[config.mk]
export PLATFORM = ihp-sg13g2
export DESIGN_NAME = seq_mult
export DESIGN_NICKNAME = d
export VERILOG_FILES = /design/src/rtl/seq_mult.sv
export SDC_FILE = /design/constraint.sdc
export NUM_CORES = 1
export LEC_CHECK = 0
export ABC_AREA = 1
export BUFFER_PORTS_ARGS = -buffer_cell sg13g2_buf_2
export CORE_MARGIN = 24
export CORE_UTILIZATION = 55
export DETAILED_ROUTE_END_ITERATION = 7
export PLACE_DENSITY = 0.78
export SLEW_MARGIN = 20
export SYNTH_ARGS = -nofsm -noshare
export SYNTH_HDL_FRONTEND = slang
export SYNTH_SLANG_ARGS = --single-unit
export TNS_END_PERCENT = 5
[constraint.sdc]
create_clock -name Clk -period 2.75 [get_ports Clk]
set_clock_uncertainty 0.05 [all_clocks]
set_input_delay 0.1375 -clock Clk [delete_from_list [all_inputs] [get_ports Clk]]
set_output_delay 0.1375 -clock Clk [all_outputs]
set_load 0.01 [all_outputs]
[src/rtl/seq_mult.sv]
// seq_mult: sequential shift-add multiplier with a Start/Ready/Busy/Done handshake.
// Each multiplier bit costs one SHIFT cycle, plus one ADD/SUB cycle if the bit is set.
// The registered Product holds the last completed result until the next one is ready.
//
// Build option: define SEQMULT_SIGNED_EN for two's-complement operands. In that mode
// the add is sign-extended, the final multiplier bit is handled by a SUB step, and the
// shift is arithmetic. Without it the operands are unsigned, X holds the carry-out,
// and SUB is never entered.
//
// Ports:
//   Clk      in   system clock, rising edge
//   Reset    in   synchronous, active-high reset
//   Start    in   level request, sampled only in IDLE
//   A_in     in   WIDTH-bit multiplicand, captured when Start is accepted
//   B_in     in   WIDTH-bit multiplier, captured when Start is accepted
//   Ready    out  high only in IDLE
//   Busy     out  high in ADD, SUB and SHIFT
//   Done     out  one-cycle pulse in DONE
//   Product  out  2*WIDTH-bit result of the last completed multiply
module seq_mult #(
    parameter int unsigned WIDTH = 8
) (
    input  logic                 Clk,
    input  logic                 Reset,
    input  logic                 Start,
    input  logic [WIDTH-1:0]     A_in,
    input  logic [WIDTH-1:0]     B_in,
    output logic                 Ready,
    output logic                 Busy,
    output logic                 Done,
    output logic [2*WIDTH-1:0]   Product
);

    localparam int unsigned CNT_W = $clog2(WIDTH);
    localparam logic [CNT_W-1:0] CNT_LAST = CNT_W'(WIDTH - 1);
    localparam logic [CNT_W-1:0] CNT_PENULT = CNT_W'(WIDTH - 2);

`ifdef SEQMULT_SIGNED_EN
    localparam bit SIGNED_MODE = 1'b1;
`else
    localparam bit SIGNED_MODE = 1'b0;
`endif

    typedef enum logic [2:0] {
        ST_IDLE  = 3'd0,
        ST_ADD   = 3'd1,
        ST_SUB   = 3'd2,
        ST_SHIFT = 3'd3,
        ST_DONE  = 3'd4,
        ST_WAIT  = 3'd5
    } state_t;

    state_t state_q;
    state_t state_d;

    logic [WIDTH-1:0]   s_q;
    logic               x_q;
    logic [WIDTH-1:0]   a_q;
    logic [WIDTH-1:0]   b_q;
    logic [CNT_W-1:0]   cnt_q;
    logic [2*WIDTH-1:0] p_q;

    logic ready_d;
    logic busy_d;
    logic done_d;

    // Operands widened by one bit: sign extension in signed mode, zero (carry room) otherwise.
    logic [WIDTH:0] ext_a;
    logic [WIDTH:0] ext_s;
    logic [WIDTH:0] add_res;
    logic [WIDTH:0] sub_res;

    assign ext_a   = {(SIGNED_MODE & a_q[WIDTH-1]), a_q};
    assign ext_s   = {(SIGNED_MODE & s_q[WIDTH-1]), s_q};
    assign add_res = ext_a + ext_s;
    assign sub_res = ext_a - ext_s;

    // State register; the handshake outputs are registered alongside it.
    always_ff @(posedge Clk) begin
        if (Reset) begin
            state_q <= ST_IDLE;
            Ready   <= 1'b1;
            Busy    <= 1'b0;
            Done    <= 1'b0;
        end else begin
            state_q <= state_d;
            Ready   <= ready_d;
            Busy    <= busy_d;
            Done    <= done_d;
        end
    end

    // Next-state logic.
    always_comb begin
        state_d = state_q;
        case (state_q)
            ST_IDLE: begin
                // Bit 0 is never the last bit since WIDTH >= 2, so a set bit 0 always adds.
                if (Start) begin
                    state_d = B_in[0] ? ST_ADD : ST_SHIFT;
                end
            end
            ST_ADD:   state_d = ST_SHIFT;
            ST_SUB:   state_d = ST_SHIFT;
            ST_SHIFT: begin
                // b_q[1] is the multiplier bit that the shift moves into position 0.
                if (cnt_q == CNT_LAST) begin
                    state_d = ST_DONE;
                end else if (b_q[1]) begin
                    state_d = (SIGNED_MODE && (cnt_q == CNT_PENULT)) ? ST_SUB : ST_ADD;
                end else begin
                    state_d = ST_SHIFT;
                end
            end
            ST_DONE:  state_d = ST_WAIT;
            ST_WAIT: begin
                if (!Start) begin
                    state_d = ST_IDLE;
                end
            end
            default:  state_d = ST_IDLE;
        endcase
    end

    // Output decode of the upcoming state, so the outputs are registered with it.
    always_comb begin
        ready_d = 1'b0;
        busy_d  = 1'b0;
        done_d  = 1'b0;
        case (state_d)
            ST_IDLE:                   ready_d = 1'b1;
            ST_ADD, ST_SUB, ST_SHIFT:  busy_d  = 1'b1;
            ST_DONE:                   done_d  = 1'b1;
            default: ;
        endcase
    end

    // Datapath: operand capture, accumulate, shift and product latch.
    always_ff @(posedge Clk) begin
        if (Reset) begin
            s_q   <= '0;
            x_q   <= 1'b0;
            a_q   <= '0;
            b_q   <= '0;
            cnt_q <= '0;
            p_q   <= '0;
        end else begin
            case (state_q)
                ST_IDLE: begin
                    if (Start) begin
                        s_q   <= A_in;
                        b_q   <= B_in;
                        a_q   <= '0;
                        x_q   <= 1'b0;
                        cnt_q <= '0;
                    end
                end
                ST_ADD: begin
                    x_q <= add_res[WIDTH];
                    a_q <= add_res[WIDTH-1:0];
                end
                ST_SUB: begin
                    x_q <= sub_res[WIDTH];
                    a_q <= sub_res[WIDTH-1:0];
                end
                ST_SHIFT: begin
                    // {X,A,B} >> 1; X is replicated in signed mode, cleared otherwise.
                    x_q   <= SIGNED_MODE & x_q;
                    a_q   <= {x_q, a_q[WIDTH-1:1]};
                    b_q   <= {a_q[0], b_q[WIDTH-1:1]};
                    cnt_q <= (cnt_q == CNT_LAST) ? '0 : cnt_q + CNT_W'(1);
                end
                ST_DONE: begin
                    p_q <= {a_q, b_q};
                end
                default: ;
            endcase
        end
    end

    assign Product = p_q;

endmodule

==> reports/results.ini, run 1 <==
[setup_path]
end_kind=flop
reg2reg_from=state_q[1]
rr_worst_depth=9
crit_type=flop to flop
cp_data_arrival_time_ps=1550
cpMostUsedCell=nor2_1
cp_max_fo=7
crit_chain=nor2_1 -> inv_1 -> nor3_1 -> nor2_1 -> inv_1 -> buf_1 -> buf_1 -> nor2_1 -> nor3_1
crit_required_ps=2790
startpoint_type=flop
cpPeakStageDelay_ps=250
r2r_slack_ps=1250
r2r-end=b_q[7]
crit_slowest_cell=nor3_1

[timing]
tightest_slew_ps=304
drv_fanout=0
fmax_mhz=666
grt_setup_unrepaired=false
fin_crit_ps=1500
hold_violations=0
maxSlewHeadroom_pct=87.9
post-route-period-util_pct=54.6
setup_violations=0
fin_tns_setup_ps=0
slew_viol_final=0

[floorplanning]
die_h_microns=142
die_area_sq_mm=0.0203
rows=24
floorplan.initialDensity_pct=57.4
ios=38
die-width_microns=142
coreArea_sq_mm=0.00853
tapCellCount=0

[logic_synthesis]
yosys.cell_types.count=21
synthTopCellsByArea=dfrbpq_1 (50%), a21oi_1 (8.9%), o21ai_1 (8.7%)
syn_area_sq_mm=0.00490
synth-seq-area-share_pct=50.0
avgSynthCellArea_sq_um=14.6
ys_ff_latch=50
ys_warn_count=1
netlist.area_leader.share_pct=50.0
yosysTopAreaCell=dfrbpq_1
postSynthCellCount=335

[drt]
num_vias=2420
antenna_left=0
viasPerCell=5.45
totalWireLength_microns=8810
drc=0
routedWlPerCell_microns=19.8
drt-pass1-iter-count=4
drtIter0Drc=166

[pwr]
p_per_area_mw_per_mm2=350
p_int_w=0.00146
vdd_drop_max_v=0.00498
p_sw_w=0.000569
p_clk_share_pct=14.2
leakage_nw=191
combPwrFrac_pct=25.8
p_seq_share_pct=60.1
sw_frac_of_total_pct=28.0

[clock_network]
htreeDepth=3
cts_tree=built
clk_pin_slew_ps=50
post-cts-setup-buffers=0
cts_buffer_depth=2
cts-root-buf=buf_4
cts-buffers-inserted=9
clk_latency_ps=230
cts-resized-gates=0
clkSinkCount=50

[min_path]
hp-start=A_in[0]
min_path_type=primary input to flop
min_delay_path_depth=3
min_to=s_q[0]

[global_routing]
first_global_vias=2368
antenna_found_initial=0
grt_max_degree=9
grt_pass1_wl_microns=14000
grt_util_all_layers_pct=6.22
grt_overflow_total=0

[placed_design]
portBuffers=37
gp_congestion=0.461
postPlaceCellArea_sq_mm=0.00564
place_hpwl_microns=6990

[final_layout]
multi_input_area_sq_mm=0.00210
drive_gt1_share_pct=15.5
area_delta_synth_final_pct=18.7
fin_area_sq_mm=0.00582
regArea_sq_mm=0.00245
num_antenna_cells=0
n_fill_cell=461
fin_nets=459

[run]
maxCapViolCount=0

[run_status]
status=finished, final reports clean

[timing repair]
item / 4_1_cts / 5_1_grt
endpoints found under the setup margin: 0 / 0
hold buffers: 1 / 0
hold endpoints to repair: 1 / 0
[area by class of cell]
cell class                 instances  area share [%]
sequential                        50            42.1
inverter                          44            4.12
multi-input combinational        226            36.0
timing repair buffer              59            8.67
clock buffer                       9            2.25
tie                               50            6.24
clock inverter                     6           0.562
[how the worst max path moves through the flow]
| stage | endpoint | start | slack [ps] | depth (start not counted) |
|---|---|---|---|---|
| after CTS | s_q[2] | state_q[1] | 1260 | 8 |
| final | b_q[7] | state_q[1] | 1250 | 9 |
| after global routing | s_q[1] | state_q[1] | 1110 | 8 |
| after global placement | s_q[1] | state_q[1] | 1280 | 8 |
| after detailed placement | s_q[2] | state_q[1] | 1280 | 8 |
| after floorplan | a_q[7] | a_q[1] | 1470 | 15 |
[critical path: cells and delay by family, from the launching register on]
kind | cells | cell delay (ps)
simple gates | 5 | 620
buf+inv | 4 | 480
flops | 1 | 210
[cells in the final DEF (no fill, tap or decap), types with 9 or more instances in the layout]
cell type,synthesis,routed
nand2_2,20,20
tiehi,1,50
buf_1,12,21
nor2b_1,9,9
nor3_1,10,10
nand3_1,12,12
o21ai_1,47,47
inv_1,44,50
a21oi_1,48,48
buf_4,0,9
buf_2,2,37
nor2_1,21,21
nand2_1,34,34
dfrbpq_1,50,50
[sequential cells by signal, indices dropped and copies added (netlist names)]
register	cells
cnt_q	3
Ready	1
a_q	8
b_q	8
Done	1
Busy	1
Product	16
state_q	3
s_q	8
x_q	1
[cells by family (layout without fill, tap and decap cells)]
| family | after synthesis | count (layout) | share of synthesized area (%) |
|---|---|---|---|
| compound gates | 101 | 101 | 19.3 |
| flops | 50 | 50 | 50.0 |
| simple gates | 115 | 115 | 20.5 |
| other cells | 1 | 50 | 0.148 |
| buf+inv | 58 | 118 | 7.04 |
| xor+xnor | 10 | 10 | 2.96 |
[synthesized netlist by cell type]
library cell / count
nor2b_1: 9
inv_1: 44
nor3_1: 10
and3_1: 1
dfrbpq_1: 50
and2_1: 3
tiehi: 1
nor3_2: 3
a21oi_1: 48
nand3_1: 12
buf_2: 2
xnor2_1: 5
nand2_2: 20
buf_1: 12
a22oi_1: 1
xor2_1: 5
nand2_1: 34
o21ai_1: 47
a221oi_1: 5
nor2_1: 21
nand2b_1: 2
[power by group through the flow]
stage / sequential [W] / clock [W] / combinational, W
final: 0.00122 / 0.000288 / 0.000524
after CTS: 0.00122 / 0.000298 / 0.000518
after global routing: 0.00123 / 0.000333 / 0.000596
after floorplan: 0.00121 / 0 / 0.000411
after detailed placement: 0.00123 / 0 / 0.000515
after global placement: 0.00123 / 0 / 0.000506
[routing by layer]
metal	up-vias	GRT usage [%]	wire, microns
Metal5	-	0	0
Metal4	0	0	291
Metal3	61	9.38	3740
Metal2	1053	16.3	4780
Metal1	1306	-	-
[through the flow]
step | utilization (%) | instances | setup WS, ps | power [W] | hold WS (ps)
global route | 68.1 | 444 | 1110 | 0.00216 | 4.50
finish | 68.1 | 444 | 1250 | 0.00203 | 32.2
CTS | 68.1 | 444 | 1260 | 0.00204 | 18.2
floorplan | - | 384 | 1470 | 0.00162 | 187
global placement | 66.0 | 428 | 1280 | 0.00174 | 226
detailed placement | 66.0 | 428 | 1280 | 0.00175 | 229
No activity file was read; power rests on OpenSTA's default activity.
==> run 2: changes to the inputs <==
- clock period: 2.75 -> 1.4 ns (I/O delays scaled with it)
==> run 2 against run 1 <==
Compared with the run above:
- power increased by 100%
- clock-buffer cell count did not move
- utilization up 4.1 points
- design area rose by 6.0%
- first-iteration DRC count fell by 17%
- global-route usage increased by 0.065 points
- die area unchanged
- critical path type unchanged
==> reports/results.ini, run 2 (synthesis gave the netlist of run 1 again) <==
[run_status]
status=finished, final reports clean

[clock_network]
cts_tree=built
clkSinkCount=50
clk_pin_slew_ps=50
htreeDepth=3
cts-buffers-inserted=9
cts-root-buf=buf_4
cts_buffer_depth=2
clk_latency_ps=230

[timing]
setup_violations=0
slew_viol_final=0
drv_fanout=0
whs_ps=18.9
fin_crit_ps=1340
tightest_slew_ps=367
maxSlewHeadroom_pct=85.3
fmax_mhz=745
post-route-period-util_pct=95.9
hold_violations=0
grt_setup_unrepaired=true

[floorplanning]
die_area_sq_mm=0.0203
coreArea_sq_mm=0.00853
ios=38
tapCellCount=0
floorplan.initialDensity_pct=57.4
die-width_microns=142
rows=24
die_h_microns=142

[setup_path]
cp_max_fo=3
end_kind=flop
crit_slowest_cell=dfrbpq_1
r2r-end=a_q[7]
cpMostUsedCell=nand2_2
crit_type=flop to flop
rr_worst_depth=15
crit_required_ps=1470
cp-startpoint=a_q[2]
r2r_slack_ps=60
startpoint_type=flop
cp_data_arrival_time_ps=1410
endpoint=a_q[7]
reg2reg_from=a_q[2]
cpPeakStageDelay_ps=200
crit_chain=xor2_1 -> buf_2 -> nand2_2 -> nand2_2 -> nand2_2 -> nand2_2 -> nand2_2 -> nand2_2 -> nand2_2 -> nand3_1 -> nand2_2 -> nand2_1 -> nor2b_1 -> nor2b_1 -> a21oi_1

[drt]
wl_metal2_microns=4840
drc=0
wl_metal3_microns=3860
drtIter0Drc=138
routedWlPerCell_microns=19.3
drt-pass1-iter-count=4
antenna_left=0
num_vias=2557
totalWireLength_microns=9210
metal4_length_microns=499
viasPerCell=5.36

[final_layout]
utilization_pct=72.2
final_cell_mix=tiehi (50), inv_1 (50), a21oi_1 (48)
drive_gt1_share_pct=17.4
fin_nets=492
largest_reg_flops=16
fin_area_sq_mm=0.00616
num_antenna_cells=0
area_delta_synth_final_pct=25.9
n_fill_cell=436

[pwr]
leakage_nw=177
p_per_area_mw_per_mm2=676
vdd_drop_max_v=0.00926
power.total_w=0.00416

[global_routing]
grt_overflow_total=0
grt_pass1_wl_microns=14300
first_global_vias=2419
antenna_found_initial=0
grt_util_all_layers_pct=6.29
grt_max_degree=9

[min_path]
min_path_type=primary input to flop

[placed_design]
portBuffers=37
place_hpwl_microns=6920
postPlaceCellArea_sq_mm=0.00571
gp_congestion=0.463

[run]
maxCapViolCount=0

## run 2: layout make-up
cell class                 instances  area, sq um  share of cell area, %
clock buffer                       9          131                   2.12
multi-input combinational        226         2120                   34.3
timing repair buffer              92          824                   13.4
sequential                        50         2460                   39.9
clock inverter                     6         32.7                  0.530
inverter                          44          240                   3.89
tie                               50          363                   5.89
## run 2: how the worst min path moves through the flow
stage / start / end / slack (ps) / cells past startpoint
2_1_floorplan: A_in[0] / s_q[0] / 120 / 2
3_3_place_gp: Reset / a_q[5] / 190 / 2
3_5_place_dp: Reset / a_q[5] / 200 / 2
4_1_cts: B_in[0] / b_q[0] / 10 / 3
5_1_grt: B_in[0] / b_q[0] / 6 / 3
6_report: B_in[0] / b_q[0] / 20 / 3
## run 2: layer usage
| layer | GRT usage [%] | part of all wire (%) | up-vias |
|---|---|---|---|
| Metal2 | 15.8 | 53 | 1112 |
| Metal5 | 0 | 0.15 | - |
| Metal3 | 9.58 | 42 | 70 |
| Metal4 | 0.555 | 5.4 | 4 |
| Metal1 | - | - | 1371 |
## run 2: through the flow
step           setup TNS [ps]  worst slack (ps)  cells
6_report                    0              57.2    477
5_1_grt                  -219             -82.2    477
4_1_cts                     0              13.6    461
3_5_place_dp                0              32.9    437
3_3_place_gp                0              76.1    437
2_1_floorplan               0               125    384
## run 2: critical path, delay by kind of cell (launching register included)
kind	cells	cell delay, ps
and+or+nand+nor	12	640
AOI/OAI and AO/OA	1	60
xor gates and xnor gates	1	150
DFF	1	200
buffers and inverters	1	120
## run 2: power breakdown
group / internal (W) / switching (W)
Sequential: 0.00224 / 0.000142
Clock: 0.000250 / 0.000310
Combinational: 0.000483 / 0.000736
## run 2: repair_timing
action	CTS	global route
setup endpoints to repair	0	4
setup buffers	0	16
resized for setup	0	10
hold buffers	9	0
endpoints found under the hold margin	11	0
==> run 3: changes to the inputs <==
- CORE_UTILIZATION: 55 -> 35
- PLACE_DENSITY: 0.78 -> default
- SLEW_MARGIN: 20 -> 40
==> run 3 against run 2 <==
Compared with the run above:
- die area up 36%
- critical endpoint is now a_q[6]
- global-route usage decreased by 1.7 points
- utilization down 26 points
==> reports/results.ini, run 3 (synthesis gave the netlist of run 1 again) <==
[drt]
drt-pass1-iter-count=4
wl_metal2_microns=4990
routedWlPerCell_microns=19.2
drc=0
drtIter0Drc=109
totalWireLength_microns=9190
viasPerCell=5.13
num_vias=2450
antenna_left=0
highest_layer=Metal5
metal4_length_microns=86
wl_metal3_microns=4080

[global_routing]
grt_max_degree=9
first_global_vias=2494
grt_overflow_total=0
antenna_found_initial=0
grt_pass1_wl_microns=14600
grt_util_all_layers_pct=4.55

[floorplanning]
die_area_sq_mm=0.0277
coreArea_sq_mm=0.0134
floorplan.initialDensity_pct=36.6
ios=38
die_h_microns=166
tapCellCount=0
rows=30
die-width_microns=166

[timing]
hold_violations=0
maxSlewHeadroom_pct=86.4
post-route-period-util_pct=96.1
drv_fanout=0
fin_crit_ps=1350
setup_violations=0
tightest_slew_ps=341
grt_setup_unrepaired=true
fmax_mhz=743
slew_viol_final=0

[placed_design]
gp_congestion=0.478
place_hpwl_microns=7120
portBuffers=37
postPlaceCellArea_sq_mm=0.00576

[setup_path]
r2r_slack_ps=50
crit_required_ps=1460
reg2reg_from=s_q[0]
cp_max_fo=4
crit_type=flop to flop
cp_data_arrival_time_ps=1410
end_kind=flop
rr_worst_depth=14
r2r-end=a_q[6]
startpoint_type=flop

[min_path]
hp-start=B_in[7]
min_to=b_q[7]
min_delay_path_depth=3
min_path_type=primary input to flop

[final_layout]
drive_gt1_share_pct=16.9
area_delta_synth_final_pct=26.3
largest_reg_flops=16
fin_nets=493
fin_area_sq_mm=0.00619
num_antenna_cells=0
utilization_pct=46.2
final_cell_mix=tiehi (50), inv_1 (50), a21oi_1 (48)

[clock_network]
clk_pin_slew_ps=60
cts_tree=built
htreeDepth=3
cts-root-buf=buf_4
cts_buffer_depth=2
clkSinkCount=50
cts-buffers-inserted=9
clk_latency_ps=240

[pwr]
leakage_nw=471
vdd_drop_max_v=0.00916
p_per_area_mw_per_mm2=669
power.total_w=0.00414

[run]
maxCapViolCount=0

[run_status]
status=finished, final reports clean

## run 3: area by class of cell
cell class	instances	area, sq um
Clock buffer	9	131
Clock inverter	6	32.7
Fill cell	845	7200
Inverter	44	240
Multi-Input combinational cell	226	2110
Sequential cell	50	2460
Tie cell	50	363
Timing Repair Buffer	93	855
## run 3: critical path, cell delays in order (launching register included)
cell and delay [ps]:
dfrbpq_2 210, nand2_2 60, o21ai_1 130, nand2_2 80, nand2_2 50, nand2_2 60, nand2_2 40, nand2_2 60
nand2_2 40, nand2_2 50, buf_1 80, nand2_1 40, xnor2_1 100, a22oi_1 70, a21oi_1 100
## run 3: timing repair
item | 4_1_cts | 5_1_grt
hold buffers | 10 | 0
gates resized for setup | 0 | 8
endpoints found under the hold margin | 10 | 0
setup buffers | 0 | 11
setup endpoints to repair | 0 | 4
## run 3: per-layer routing
layer | vias up | global-route usage [%]
Metal1 | 1377 | -
Metal2 | 1043 | 10.9
Metal5 | - | 0
Metal4 | 3 | 0
Metal3 | 27 | 7.63
## run 3: how the worst max path moves through the flow
stage	startpoint	end	slack [ps]	depth (start not counted)
6_report	s_q[0]	a_q[6]	50	14
5_1_grt	s_q[1]	a_q[6]	-60	14
4_1_cts	a_q[1]	a_q[7]	10	15
3_5_place_dp	a_q[1]	a_q[7]	30	15
3_3_place_gp	a_q[1]	a_q[7]	100	15
2_1_floorplan	a_q[1]	a_q[7]	120	15
## run 3: through the flow
step                      setup slack, ps  TNS, ps  hold WS (ps)  cells
after floorplan                       125        0           120    384
after global placement               95.3        0           161    442
after detailed placement             33.7        0           158    442
after CTS                            12.8        0          17.9    467
after global routing                -64.9     -158          27.0    478
final                                54.1        0          34.5    478
## run 3: power by group
group / internal (W) / switching, W / total, W
sequential: 0.00224 / 0.000147 / 0.00239
combinational: 0.000479 / 0.000705 / 0.00118
clock: 0.000250 / 0.000319 / 0.000569
total: 0.00297 / 0.00117 / 0.00414
